**src/rtl/disp_scan_ctrl.sv**
```systemverilog
// Four-digit multiplexed display scanner with double-buffered display data,
// frame-synchronous commit and per-digit blinking.
module disp_scan_ctrl #(
  parameter int SCAN_CNT     = 50000,
  parameter int BLINK_FRAMES = 32
) (
  input  logic        clk,
  input  logic        rst_n,
  input  logic [15:0] din,
  input  logic [3:0]  pin,
  input  logic [3:0]  len,
  input  logic [3:0]  ben,
  input  logic        load,
  output logic        ack,
  output logic [3:0]  AN,
  output logic [3:0]  D,
  output logic        LE,
  output logic        point,
  output logic        frame
);

  localparam int CW = (SCAN_CNT > 2) ? $clog2(SCAN_CNT) : 1;
  localparam int BW = (BLINK_FRAMES > 1) ? $clog2(BLINK_FRAMES) : 1;
  localparam logic [CW-1:0] CNT_MAX = CW'(SCAN_CNT - 1);
  localparam logic [BW-1:0] BLK_MAX = BW'(BLINK_FRAMES - 1);

  typedef struct packed {
    logic [15:0] din;
    logic [3:0]  pin;
    logic [3:0]  len;
    logic [3:0]  ben;
  } disp_regs_t;

  logic [CW-1:0] cnt_q, cnt_d;
  logic [1:0]    idx_q, idx_d;
  logic [BW-1:0] blk_q, blk_d;
  logic          phase_q, phase_d;
  logic          pend_q, pend_d;
  disp_regs_t    stg_q, stg_d;
  disp_regs_t    act_q, act_d;
  logic          ack_q, ack_d;
  logic [3:0]    an_q, an_d;
  logic [3:0]    dig_q, dig_d;
  logic          le_q, le_d;
  logic          pt_q, pt_d;

  logic tick;
  logic frame_w;
  logic vis;

  assign tick    = (cnt_q == CNT_MAX);
  assign frame_w = tick && (idx_q == 2'd3);

  always_comb begin
    // NOTE: every signal assigned here gets a default first, so no path
    // leaves it unassigned and no latch is inferred.
    cnt_d   = tick ? '0 : cnt_q + CW'(1);
    idx_d   = tick ? idx_q + 2'd1 : idx_q;
    blk_d   = blk_q;
    phase_d = phase_q;
    pend_d  = pend_q;
    stg_d   = stg_q;
    act_d   = act_q;
    ack_d   = 1'b0;

    if (frame_w) begin
      if (blk_q == BLK_MAX) begin
        blk_d   = '0;
        phase_d = ~phase_q;
      end else begin
        blk_d = blk_q + BW'(1);
      end
    end

    // A commit takes priority over a coincident load; the load is dropped
    // because staging is still occupied in that cycle.
    if (frame_w && pend_q) begin
      act_d  = stg_q;
      pend_d = 1'b0;
      ack_d  = 1'b1;
    end else if (load && !pend_q) begin
      stg_d  = '{din: din, pin: pin, len: len, ben: ben};
      pend_d = 1'b1;
    end

    vis   = act_q.len[idx_q] && !(act_q.ben[idx_q] && phase_q);
    an_d  = vis ? ~(4'b0001 << idx_q) : 4'b1111;
    dig_d = act_q.din[idx_q*4 +: 4];
    le_d  = ~vis;
    pt_d  = vis && act_q.pin[idx_q];
  end

  always_ff @(posedge clk or negedge rst_n) begin
    // NOTE: sequential state uses non-blocking assignments only, so every
    // flop samples the pre-edge value of every other flop.
    if (!rst_n) begin
      cnt_q   <= '0;
      idx_q   <= '0;
      blk_q   <= '0;
      phase_q <= 1'b0;
      pend_q  <= 1'b0;
      // NOTE: the data registers are reset too, so a display enabled right
      // after reset shows a defined blank pattern instead of power-up junk.
      stg_q   <= '0;
      act_q   <= '0;
      ack_q   <= 1'b0;
      an_q    <= 4'b1111;
      dig_q   <= '0;
      le_q    <= 1'b1;
      pt_q    <= 1'b0;
    end else begin
      cnt_q   <= cnt_d;
      idx_q   <= idx_d;
      blk_q   <= blk_d;
      phase_q <= phase_d;
      pend_q  <= pend_d;
      stg_q   <= stg_d;
      act_q   <= act_d;
      ack_q   <= ack_d;
      an_q    <= an_d;
      dig_q   <= dig_d;
      le_q    <= le_d;
      pt_q    <= pt_d;
    end
  end

  assign ack   = ack_q;
  assign AN    = an_q;
  assign D     = dig_q;
  assign LE    = le_q;
  assign point = pt_q;
  assign frame = frame_w;

endmodule

```
**config.mk**
```make
export PLATFORM = ihp-sg13g2
export DESIGN_NAME = disp_scan_ctrl
export DESIGN_NICKNAME = d
export VERILOG_FILES = /design/src/rtl/disp_scan_ctrl.sv
export SDC_FILE = /design/constraint.sdc
export NUM_CORES = 1
export LEC_CHECK = 0
export ABC_AREA = 0
export BUFFER_PORTS_ARGS = -buffer_cell sg13g2_buf_2
export CAP_MARGIN = 20
export CORE_MARGIN = 20
export CORE_UTILIZATION = 30
export CTS_CLUSTER_DIAMETER = 40
export DETAILED_ROUTE_END_ITERATION = 10
export PLACE_DENSITY_LB_ADDON = 0.2
export SLEW_MARGIN = 10
export SYNTH_ARGS = -nofsm -noshare
export SYNTH_HDL_FRONTEND = slang
export SYNTH_SLANG_ARGS = --single-unit
```
**constraint.sdc**
```tcl
create_clock -name clk -period 2 [get_ports clk]
set_input_delay 0.4 -clock clk [delete_from_list [all_inputs] [get_ports clk]]
set_output_delay 0.4 -clock clk [all_outputs]
set_load 0.02 [all_outputs]
```
==> results of run 1 <==
==> critical path, delay by kind of cell (launching register included) <==
kind | cells | cell delay [ns]
buf+inv | 1 | 0.14
flops | 1 | 0.23
simple gates | 4 | 0.72
==> sequential cells by signal, indices dropped and copies added, names as in the netlist, 2 cells and up <==
name   flops
act_q     28
stg_q     28
cnt_q     16
blk_q      5
AN         4
D          4
idx_q      2
==> logic make-up after synthesis <==
family                 count (synthesis)
AND/OR/NAND/NOR                       54
XOR/XNOR                              22
AO/OA/AOI/OAI                          2
buffers and inverters                 25
multiplexers                          63
flip-flops                            92
==> report_power, final <==
part	switching (mW)	internal, mW	total (mW)
registers	0.00942	2.51	2.51
clock network	0.543	1.20	1.74
logic	0.0316	0.0323	0.0639
total	0.584	3.74	4.32
==> path summary, 6_finish.rpt <==
check                           startpoint        end  cells past startpoint
worst min register to register    blk_q[4]   blk_q[4]                      1
min in group asynchronous            rst_n  stg_q[10]                      1
worst min-delay path              blk_q[4]   blk_q[4]                      1
worst max register to register    cnt_q[0]   act_q[4]                      5
max in group asynchronous            rst_n  act_q[21]                      3
worst max-delay path              cnt_q[8]      frame                      5
==> synthesized netlist by cell type <==
cell,number
sg13g2_dfrbpq_1,92
sg13g2_mux2_1,56
sg13g2_inv_1,16
sg13g2_nor2_1,14
sg13g2_xnor2_1,14
sg13g2_nand2_1,13
sg13g2_xor2_1,8
sg13g2_mux4_1,7
sg13g2_buf_1,6
sg13g2_nand3_1,6
sg13g2_nand4_1,6
sg13g2_nor3_1,5
sg13g2_and4_1,3
sg13g2_buf_8,2
sg13g2_nor3_2,2
sg13g2_nor4_2,2
sg13g2_a21oi_1,1
sg13g2_and3_1,1
sg13g2_buf_4,1
sg13g2_nor2b_1,1
sg13g2_nor4_1,1
sg13g2_o21ai_1,1
==> through the flow <==
step	power, mW	cell area (sq um)	cells	setup WS [ns]
3_3_place_gp	2.60	7340	321	0.410
4_1_cts	4.36	8110	342	0.223
2_1_floorplan	2.55	6830	258	0.755
5_1_grt	4.43	8110	342	0.101
3_5_place_dp	2.60	7340	321	0.363
6_report	4.32	8110	342	0.216
==> cell type report <==
class	count	area (sq um)
clock buffer	17	749
sequential	92	4510
clock inverter	4	21.8
multi-input combinational	141	2130
fill	1365	14100
inverter	16	87.1
timing repair buffer	72	610
==> per-layer routing <==
layer,part of all wire (%),wire (um)
Metal2,50,5110
Metal3,49,4990
Metal4,0.25,25
Metal5,0,0
==> placed cells by master (no fill, tap or decap), types with 2 or more instances in the layout <==
| cell type | count |
|---|---|
| sg13g2_mux4_1 | 7 |
| sg13g2_xnor2_1 | 14 |
| sg13g2_xor2_1 | 8 |
| sg13g2_and4_1 | 3 |
| sg13g2_nor4_2 | 2 |
| sg13g2_nand2_1 | 13 |
| sg13g2_inv_1 | 20 |
| sg13g2_buf_16 | 16 |
| sg13g2_nand4_1 | 6 |
| sg13g2_nor3_1 | 5 |
| sg13g2_mux2_1 | 56 |
| sg13g2_nand3_1 | 6 |
| sg13g2_dfrbpq_1 | 92 |
| sg13g2_buf_2 | 44 |
| sg13g2_nor2_1 | 14 |
| sg13g2_nor3_2 | 2 |
| sg13g2_buf_1 | 27 |
==> Implementation_results.wiki, run 1 <==
{| class="wikitable"
! Metric !! Value
|-
| Final Cycle Share || 89.2%
|-
| Setup violators final || 0
|-
| H-Tree Depth || 4
|-
| Number of global-route vias before repair || 2406
|-
| Worst Setup Path Type || flip-flop to output pin
|-
| Status || finished with violations
|-
| Post-synthesis compound-gate area fraction || less than 1%
|-
| Area of the core || 22200 sq um
|-
| GR peak layer || Metal2
|-
| Maximum number of pins on one net before global-route repair || 17
|-
| Final wirelength || 10.1 mm
|-
| Clock buffers created by TritonCTS || 17
|-
| Accumulated negative setup slack || 0 ns
|-
| GR Layer Usage Metal2 || 8.91%
|-
| Dominant cell type by area after synthesis || sg13g2_dfrbpq_1
|-
| Initial core utilization || ~31%
|-
| Worst-path cell with the longest stage delay || sg13g2_nor3_1
|-
| Detailed placer's ending HPWL || roughly 7.5 mm
|-
| Nets in the synthesized netlist || 289
|-
| Leakage power total || a little over 900 nW
|-
| Initial DRT Pass Iterations || 4
|-
| Number of vias in the routed layout || between 2000 and 2500
|-
| Synth Area per Inst || 26.5 sq um
|-
| CTS Hold Buffers Added || 0
|-
| Wire length per cell || 29.6 um
|-
| Number of max-fanout violations in the final report || 1
|-
| Routability-driven placement congestion ratio || 0.494
|-
| Hold crit path type || flip-flop to flip-flop
|-
| Count of synthesis-stage warnings from yosys || 1
|-
| Violations in the final reports || fanout limit
|-
| Final core area utilization || 36.5%
|-
| Grt total ovfl || 0
|-
| Startpoint type of the worst setup path || flip-flop
|-
| Highest clock rate || 561 MHz
|-
| Skew final || 0.00612 ns
|-
| Min Tclk post-route || 1.78 ns
|-
| Drt initial violations || 37
|-
| Synth-to-layout area growth || 18.7%
|-
| GR Util All Layers || between 3 and 4%
|-
| Worst reg-to-reg setup slack || 0.42 ns
|-
| Maximum clock insertion buffer count || 2
|-
| Count of maximum capacitance violations || 0
|-
| Worst-case headroom to the max-slew limit || 84.8%
|-
| Required time of the worst setup path || 1.60 ns
|-
| Rows || 39
|-
| Metal3 layer usage reported by global route || 7.24%
|-
| Actual slew at the worst max-slew pin || 0.382 ns
|-
| Cell breakdown of the critical path || nand2_1, nor3_1, nand4_1, nor2_1, buf_2
|-
| Global-route wire length before repair || 15.9 mm
|-
| Largest family of logic cells by synthesized area || multiplexers
|-
| Xor/xnor cell area share of the yosys netlist || 4.67%
|-
| Critical Path Max Stage Delay || 0.25 ns
|-
| Clock transition at the registers of the reported paths || 0.03 ns
|-
| Area share of the largest cell type after synthesis || 66.0%
|-
| CP endpoint kind || output pin
|-
| Number of buffers added for setup after CTS || 0
|-
| PortBufs || 42
|-
| DIE HEIGHT || 191 um
|-
| Max VDD drop || about 4.4 mV
|-
| Setup repair after global routing missed its margin || no
|-
| Via-per-instance ratio || 6.02
|-
| Number of clock sinks || 92
|-
| Antenna diode count || 0
|-
| Largest cells by area after synthesis || sg13g2_dfrbpq_1 66%, sg13g2_mux2_1 15%, sg13g2_mux4_1 3.9%, sg13g2_xnor2_1 3.0%, sg13g2_xor2_1 1.7%
|-
| Multiplexer share of the synthesized area || 18.8%
|-
| Pins Over Slew Limit || 0
|-
| Share of final-layout standard cells stronger than drive strength 1 || 19.3%
|-
| Clock tree from TritonCTS || done
|-
| Final ANT Viol Nets || 0
|-
| Worst-case hold slack || 0.276 ns
|-
| Final hold violation count || 0
|-
| Grt Metal4 use || 0%
|-
| Initial antenna violation count || 0
|-
| Post-route DRC violation count || 0
|-
| Count of pins on the block boundary || 43
|-
| Root Driver || sg13g2_buf_8
|-
| Clk Latency, worst-skew pair || between 0.2 and 0.3 ns
|-
| Critical path arrival || roughly 1.4 ns
|-
| Share of synthesized area occupied by flip-flops and latches || 66.0%
|-
| Syn Std Cell Area || ~6800 sq um
|-
| Die extent in x || 191 um
|-
| Post-Syn Instances || 258
|-
| Cell variety after synth || 22
|-
| Post-cts gate resize count || 0
|-
| Pwr per Cell Area || 533 nW/um^2
|-
| Post-synthesis simple-gate area fraction || 7.51%
|-
| Number of tap cells inserted || 0
|-
| Die area || 36500 sq um
|-
| Maximum fanout along the worst path || 5
|-
| Post-synthesis sequential element count || 92
|-
| Final layout net count || ~370
|}
Note: power is estimated with default switching activity, not from simulation.
==> run 2, diff against run 1 <==
- RECOVER_POWER: default -> 50
==> Implementation_results.wiki, run 2 (synthesized netlist as in run 1, its figures left out) <==
{| class="wikitable"
! Metric !! Value
|-
| Status || finished with violations (unchanged)
|-
| Violations in the final reports || fanout limit (unchanged)
|-
| Min Tclk post-route || 1.78 ns (unchanged)
|-
| Smallest setup slack after layout || 0.216 ns (unchanged)
|-
| Critical path arrival || 1.38 ns (about the same)
|-
| Final ANT Viol Nets || 0 (unchanged)
|-
| Grt total ovfl || 0 (unchanged)
|-
| Pwr per Cell Area || 533 nW/um^2 (about the same)
|-
| Number of buffers added for setup after CTS || 0 (unchanged)
|-
| Post-cts gate resize count || 0 (unchanged)
|-
| Number of tap cells inserted || 0 (unchanged)
|-
| Area of the core || 22200 sq um (unchanged)
|-
| Initial DRT Pass Iterations || 4 (unchanged)
|-
| Highest clock rate || 561 MHz (unchanged)
|-
| Critical Path Max Stage Delay || 0.25 ns (about the same)
|-
| Share of final-layout standard cells stronger than drive strength 1 || 19.0% (was 19.3%)
|-
| Clock buffers created by TritonCTS || 17 (unchanged)
|-
| Required time of the worst setup path || 1.60 ns (about the same)
|-
| Worst reg2reg endpoint || act_q[4] (unchanged)
|-
| Clk Latency, worst-skew pair || 0.29 ns (about the same)
|-
| DIE HEIGHT || 191 um (unchanged)
|-
| Max VDD drop || 4.43 mV (unchanged)
|-
| Final hold violation count || 0 (unchanged)
|-
| GR Util All Layers || 4.00% (unchanged)
|-
| Antenna diode count || 0 (unchanged)
|-
| Maximum clock insertion buffer count || 2 (unchanged)
|-
| Number of global-route vias before repair || 2406 (unchanged)
|-
| CTS Hold Buffers Added || 0 (unchanged)
|-
| Number of vias in the routed layout || 2061 (was 2060)
|-
| Via-per-instance ratio || 6.03 (was 6.02)
|-
| Clock tree from TritonCTS || done (unchanged)
|-
| Die extent in x || 191 um (unchanged)
|-
| Number of max-fanout violations in the final report || 1 (unchanged)
|-
| Maximum fanout along the worst path || 5 (unchanged)
|-
| Delay-heaviest family, CP || simple AND/OR/NAND/NOR gates (unchanged)
|-
| Rows || 39 (unchanged)
|-
| Number of buffer and inverter stages on the critical path || 1 (unchanged)
|-
| PortBufs || 42 (unchanged)
|-
| Final wirelength || 10.1 mm (about the same)
|-
| Number of clock sinks || 92 (unchanged)
|-
| Initial core utilization || 30.8% (unchanged)
|-
| Most frequent cells in the layout || 92 x sg13g2_dfrbpq_1, 56 x sg13g2_mux2_1, 43 x sg13g2_buf_2, 28 x sg13g2_buf_1, 20 x sg13g2_inv_1 (was 92 x sg13g2_dfrbpq_1, 56 x sg13g2_mux2_1, 44 x sg13g2_buf_2, 27 x sg13g2_buf_1, 20 x sg13g2_inv_1)
|-
| Startpoint type of the worst setup path || flip-flop (unchanged)
|-
| Launching point of the worst reg2reg path || cnt_q[0] (unchanged)
|-
| Worst Setup Path Type || flip-flop to output pin (unchanged)
|-
| Actual slew at the worst max-slew pin || 0.382 ns (unchanged)
|-
| Maximum number of pins on one net before global-route repair || 17 (unchanged)
|-
| Count of pins on the block boundary || 43 (unchanged)
|-
| Most common cell after layout, fill and taps aside || sg13g2_dfrbpq_1 (unchanged)
|-
| Detailed placer's ending HPWL || 7.50 mm (unchanged)
|-
| Setup repair after global routing missed its margin || no (unchanged)
|-
| Pins Over Slew Limit || 0 (unchanged)
|-
| Biggest regs || act_q: 28 flops, stg_q: 28 flops, cnt_q: 16 flops (unchanged)
|-
| Hold Path Stages || 1 (unchanged)
|-
| Worst-case headroom to the max-slew limit || 84.8% (unchanged)
|-
| Accumulated negative setup slack || 0 ns (unchanged)
|-
| Count of maximum capacitance violations || 0 (unchanged)
|-
| Post-route DRC violation count || 0 (unchanged)
|-
| FF-to-FF path depth || 5 (unchanged)
|-
| Synth-to-layout area growth || 18.6% (was 18.7%)
|-
| CP endpoint kind || output pin (unchanged)
|-
| Skew final || 0.00612 ns (about the same)
|-
| Place WS || 0.363 ns (unchanged)
|-
| Worst hold path startpoint || blk_q[4] (unchanged)
|-
| Worst reg-to-reg setup slack || 0.42 ns (about the same)
|-
| Hold crit path type || flip-flop to flip-flop (unchanged)
|-
| Setup violators final || 0 (unchanged)
|-
| Final layout net count || 371 (unchanged)
|-
| Die area || 36500 sq um (unchanged)
|-
| Leakage power total || 932 nW (about the same)
|-
| Endpoint with the worst hold slack || blk_q[4] (unchanged)
|-
| Clock transition at the registers of the reported paths || 0.03 ns (about the same)
|-
| Root Driver || sg13g2_buf_8 (unchanged)
|-
| Cell breakdown of the critical path || nand2_1, nor3_1, nand4_1, nor2_1, buf_2 (unchanged)
|-
| Global-route wire length before repair || 15.9 mm (unchanged)
|-
| Routability-driven placement congestion ratio || 0.494 (unchanged)
|-
| Initial antenna violation count || 0 (unchanged)
|-
| Final Cycle Share || 89.2% (unchanged)
|-
| Total power consumption of the routed design || 4.32 mW (about the same)
|-
| H-Tree Depth || 4 (unchanged)
|-
| Wire length per cell || 29.6 um (about the same)
|-
| Drt initial violations || 37 (unchanged)
|-
| Worst-path cell with the longest stage delay || sg13g2_nor3_1 (unchanged)
|}
==> run 2: where the power goes <==
part | internal, mW | total [mW] | switching (mW)
Clock | 1.20 | 1.74 | 0.543
Sequential | 2.51 | 2.51 | 0.00942
Combinational | 0.0321 | 0.0637 | 0.0316
==> run 2: worst register-to-register path, delay by kind of cell, from the launching register on <==
family | cells | stage delay, ns
AND/OR/NAND/NOR | 3 | 0.79
buffers and inverters | 1 | 0.27
flip-flops | 1 | 0.23
multiplexers | 1 | 0.18
==> run 2: worst max path at each step <==
stage,from,endpoint,depth (start not counted)
floorplan,cnt_q[8],frame,4
global placement,idx_q[0],act_q[4],5
detailed placement,cnt_q[0],act_q[5],5
CTS,cnt_q[8],frame,5
global route,cnt_q[8],frame,5
finish,cnt_q[8],frame,5
==> run 2: final cells by class <==
type / instances / area (sq um)
fillers: 1365 / 14100
clock inverters: 4 / 21.8
inverters: 16 / 87.1
repair buffers: 72 / 608
clock buffers: 17 / 749
multi-input cells: 141 / 2130
flip-flops and latches: 92 / 4510
==> run 2: stage by stage <==
stage,util [%],instance area [sq um],std cells,hold slack [ns]
finish,36.5,8110,342,0.276
global route,36.5,8110,342,0.268
CTS,36.5,8110,342,0.270
detailed placement,33.0,7340,321,0.268
global placement,33.0,7340,321,0.270
floorplan,-,6830,258,0.256
==> run 2: metal layers <==
metal | wire, um | global-route usage [%]
Metal2 | 5110 | 8.91
Metal3 | 4990 | 7.24
Metal4 | 25 | 0
Metal5 | 0 | 0
==> run 3, diff against run 2 <==
- CELL_PAD_IN_SITES_DETAIL_PLACEMENT: default -> 1
- CELL_PAD_IN_SITES_GLOBAL_PLACEMENT: default -> 1
==> Implementation_results.wiki, run 3 (synthesized netlist as in run 1, its figures left out) <==
{| class="wikitable"
! Metric !! Value
|-
| Area of combinational cells with multiple inputs || 2130 sq um (unchanged)
|-
| Final hold violation count || 0 (unchanged)
|-
| Critical path arrival || 1.35 ns (was 1.38 ns)
|-
| Leakage power total || 912 nW (was 932 nW)
|-
| Violations in the final reports || fanout limit (unchanged)
|-
| Skew final || 0.00619 ns (was 0.00612 ns)
|-
| Worst-case headroom to the max-slew limit || 85.4% (was 84.8%)
|-
| Accumulated negative setup slack || 0 ns (unchanged)
|-
| Maximum clock insertion buffer count || 2 (unchanged)
|-
| Status || finished with violations (unchanged)
|-
| Worst Setup Path Type || flip-flop to output pin (unchanged)
|-
| GR Util All Layers || 4.17% (was 4.00%)
|-
| Clk Latency, worst-skew pair || 0.29 ns (about the same)
|-
| Grt total ovfl || 0 (unchanged)
|-
| Fill cell total of the finished layout || 1439 (was 1365)
|-
| Pins Over Slew Limit || 0 (unchanged)
|-
| Total power consumption of the routed design || 4.33 mW (was 4.32 mW)
|-
| Required time of the worst setup path || 1.60 ns (about the same)
|-
| Startpoint type of the worst setup path || flip-flop (unchanged)
|-
| Final cell count without fillers || 340 (was 342)
|-
| Via-per-instance ratio || 6.04 (was 6.03)
|-
| Antenna diode count || 0 (unchanged)
|-
| Placed instance count || 319 (was 321)
|-
| Detailed placer's ending HPWL || 7.92 mm (was 7.50 mm)
|-
| Area of the core || 22200 sq um (unchanged)
|-
| Final layout net count || 369 (was 371)
|-
| Max VDD drop || 6.91 mV (was 4.43 mV)
|-
| Clock transition at the registers of the reported paths || 0.03 ns (about the same)
|-
| Routed wl Metal4 || 2 um (was 25 um)
|-
| Count of maximum capacitance violations || 0 (unchanged)
|-
| Share of final-layout standard cells stronger than drive strength 1 || 17.9% (was 19.0%)
|-
| Initial antenna violation count || 0 (unchanged)
|-
| Highest clock rate || 571 MHz (was 561 MHz)
|-
| Actual slew at the worst max-slew pin || 0.367 ns (was 0.382 ns)
|-
| Number of vias in the routed layout || 2052 (was 2061)
|-
| Final wirelength || 10.5 mm (was 10.1 mm)
|-
| Final core area utilization || 36.4% (was 36.5%)
|-
| Final Cycle Share || 87.5% (was 89.2%)
|-
| Count of pins on the block boundary || 43 (unchanged)
|-
| CP endpoint kind || output pin (unchanged)
|-
| Number of max-fanout violations in the final report || 1 (unchanged)
|-
| Pwr per Cell Area || 536 nW/um^2 (was 533 nW/um^2)
|-
| Critical Path Max Stage Delay || 0.24 ns (was 0.25 ns)
|-
| Initial core utilization || 30.8% (unchanged)
|-
| Die extent in x || 191 um (unchanged)
|-
| Clock buffers created by TritonCTS || 17 (unchanged)
|-
| Maximum number of pins on one net before global-route repair || 17 (unchanged)
|-
| Root Driver || sg13g2_buf_8 (unchanged)
|-
| Placed Area || 7310 sq um (was 7340 sq um)
|-
| Register cell area after layout || 4510 sq um (unchanged)
|-
| Most common cell after layout, fill and taps aside || sg13g2_dfrbpq_1 (unchanged)
|-
| PortBufs || 42 (unchanged)
|-
| Biggest regs || act_q: 28 flops, stg_q: 28 flops, cnt_q: 16 flops (unchanged)
|-
| Maximum fanout along the worst path || 5 (unchanged)
|-
| Min Tclk post-route || 1.75 ns (was 1.78 ns)
|-
| Clock tree from TritonCTS || done (unchanged)
|-
| Routed length on Metal2 || 5.50 mm (was 5.11 mm)
|-
| DIE HEIGHT || 191 um (unchanged)
|-
| Post-cts gate resize count || 0 (unchanged)
|-
| Routability-driven placement congestion ratio || 0.496 (was 0.494)
|-
| Worst-path cell with the longest stage delay || sg13g2_nor3_1 (unchanged)
|-
| Global-route wire length before repair || 16.7 mm (was 15.9 mm)
|-
| Final ANT Viol Nets || 0 (unchanged)
|-
| Rows || 39 (unchanged)
|-
| Post-route DRC violation count || 0 (unchanged)
|-
| Wire length per cell || 30.8 um (was 29.6 um)
|-
| Number of global-route vias before repair || 2414 (was 2406)
|-
| Drt initial violations || 60 (was 37)
|-
| Synth-to-layout area growth || 18.2% (was 18.6%)
|-
| Hold crit path type || flip-flop to flip-flop (unchanged)
|-
| Final cell area excluding filler cells || 8080 sq um (was 8110 sq um)
|-
| Setup repair after global routing missed its margin || no (unchanged)
|-
| Delay-heaviest family, CP || simple AND/OR/NAND/NOR gates (unchanged)
|-
| Number of buffers added for setup after CTS || 0 (unchanged)
|-
| CTS Hold Buffers Added || 0 (unchanged)
|-
| Die area || 36500 sq um (unchanged)
|-
| Number of clock sinks || 92 (unchanged)
|-
| H-Tree Depth || 4 (unchanged)
|-
| Cell breakdown of the critical path || nand2_1, nor3_1, nand4_1, nor2_1, buf_2 (unchanged)
|-
| Setup violators final || 0 (unchanged)
|-
| Amount of wire on Metal3 after detailed routing || 4.97 mm (was 4.99 mm)
|-
| Most frequent cells in the layout || 92 x sg13g2_dfrbpq_1, 56 x sg13g2_mux2_1, 40 x sg13g2_buf_2, 30 x sg13g2_buf_1, 20 x sg13g2_inv_1 (was 92 x sg13g2_dfrbpq_1, 56 x sg13g2_mux2_1, 43 x sg13g2_buf_2, 28 x sg13g2_buf_1, 20 x sg13g2_inv_1)
|-
| Number of buffer and inverter stages on the critical path || 1 (unchanged)
|-
| Number of tap cells inserted || 0 (unchanged)
|-
| Initial DRT Pass Iterations || 3 (was 4)
|}
run 3: per-layer routing:
metal	part of all wire [%]	track usage, %
Metal5	0	0
Metal4	0.019	0
Metal3	47	7.25
Metal2	53	9.68
run 3: layout make-up:
cell class | instances | area share (%)
Inverter | 16 | 1.08
Clock inverter | 4 | 0.269
Multi-Input combinational cell | 141 | 26.4
Sequential cell | 92 | 55.8
Timing Repair Buffer | 70 | 7.19
Clock buffer | 17 | 9.27
run 3: worst register-to-register path: stages, from the launching register on:
cell             delay (ns)
sg13g2_dfrbpq_1        0.24
sg13g2_nand4_1         0.32
sg13g2_nor3_2          0.14
sg13g2_nand4_1         0.15
sg13g2_buf_1           0.21
sg13g2_buf_1           0.22
sg13g2_mux2_1          0.18
run 3: worst paths after layout:
path | from | to | slack, ns | depth (start not counted)
max | cnt_q[8] | frame | 0.25 | 5
min | blk_q[4] | blk_q[4] | 0.28 | 1
max reg2reg | cnt_q[0] | act_q[21] | 0.43 | 6
min reg2reg | blk_q[4] | blk_q[4] | 0.28 | 1
max in group asynchronous | rst_n | cnt_q[5] | 0.98 | 3
min in group asynchronous | rst_n | stg_q[5] | 0.44 | 1
run 3: per-stage QoR:
stage               worst slack (ns)  hold slack, ns
finish                         0.249           0.277
global route                  0.0649           0.269
CTS                            0.205           0.279
detailed placement             0.433           0.269
global placement               0.518           0.270
floorplan                      0.755           0.256
run 3: where the power goes:
| group | switching [mW] | internal, mW |
|---|---|---|
| clock network | 0.548 | 1.20 |
| logic | 0.0332 | 0.0316 |
| registers | 0.00946 | 2.51 |
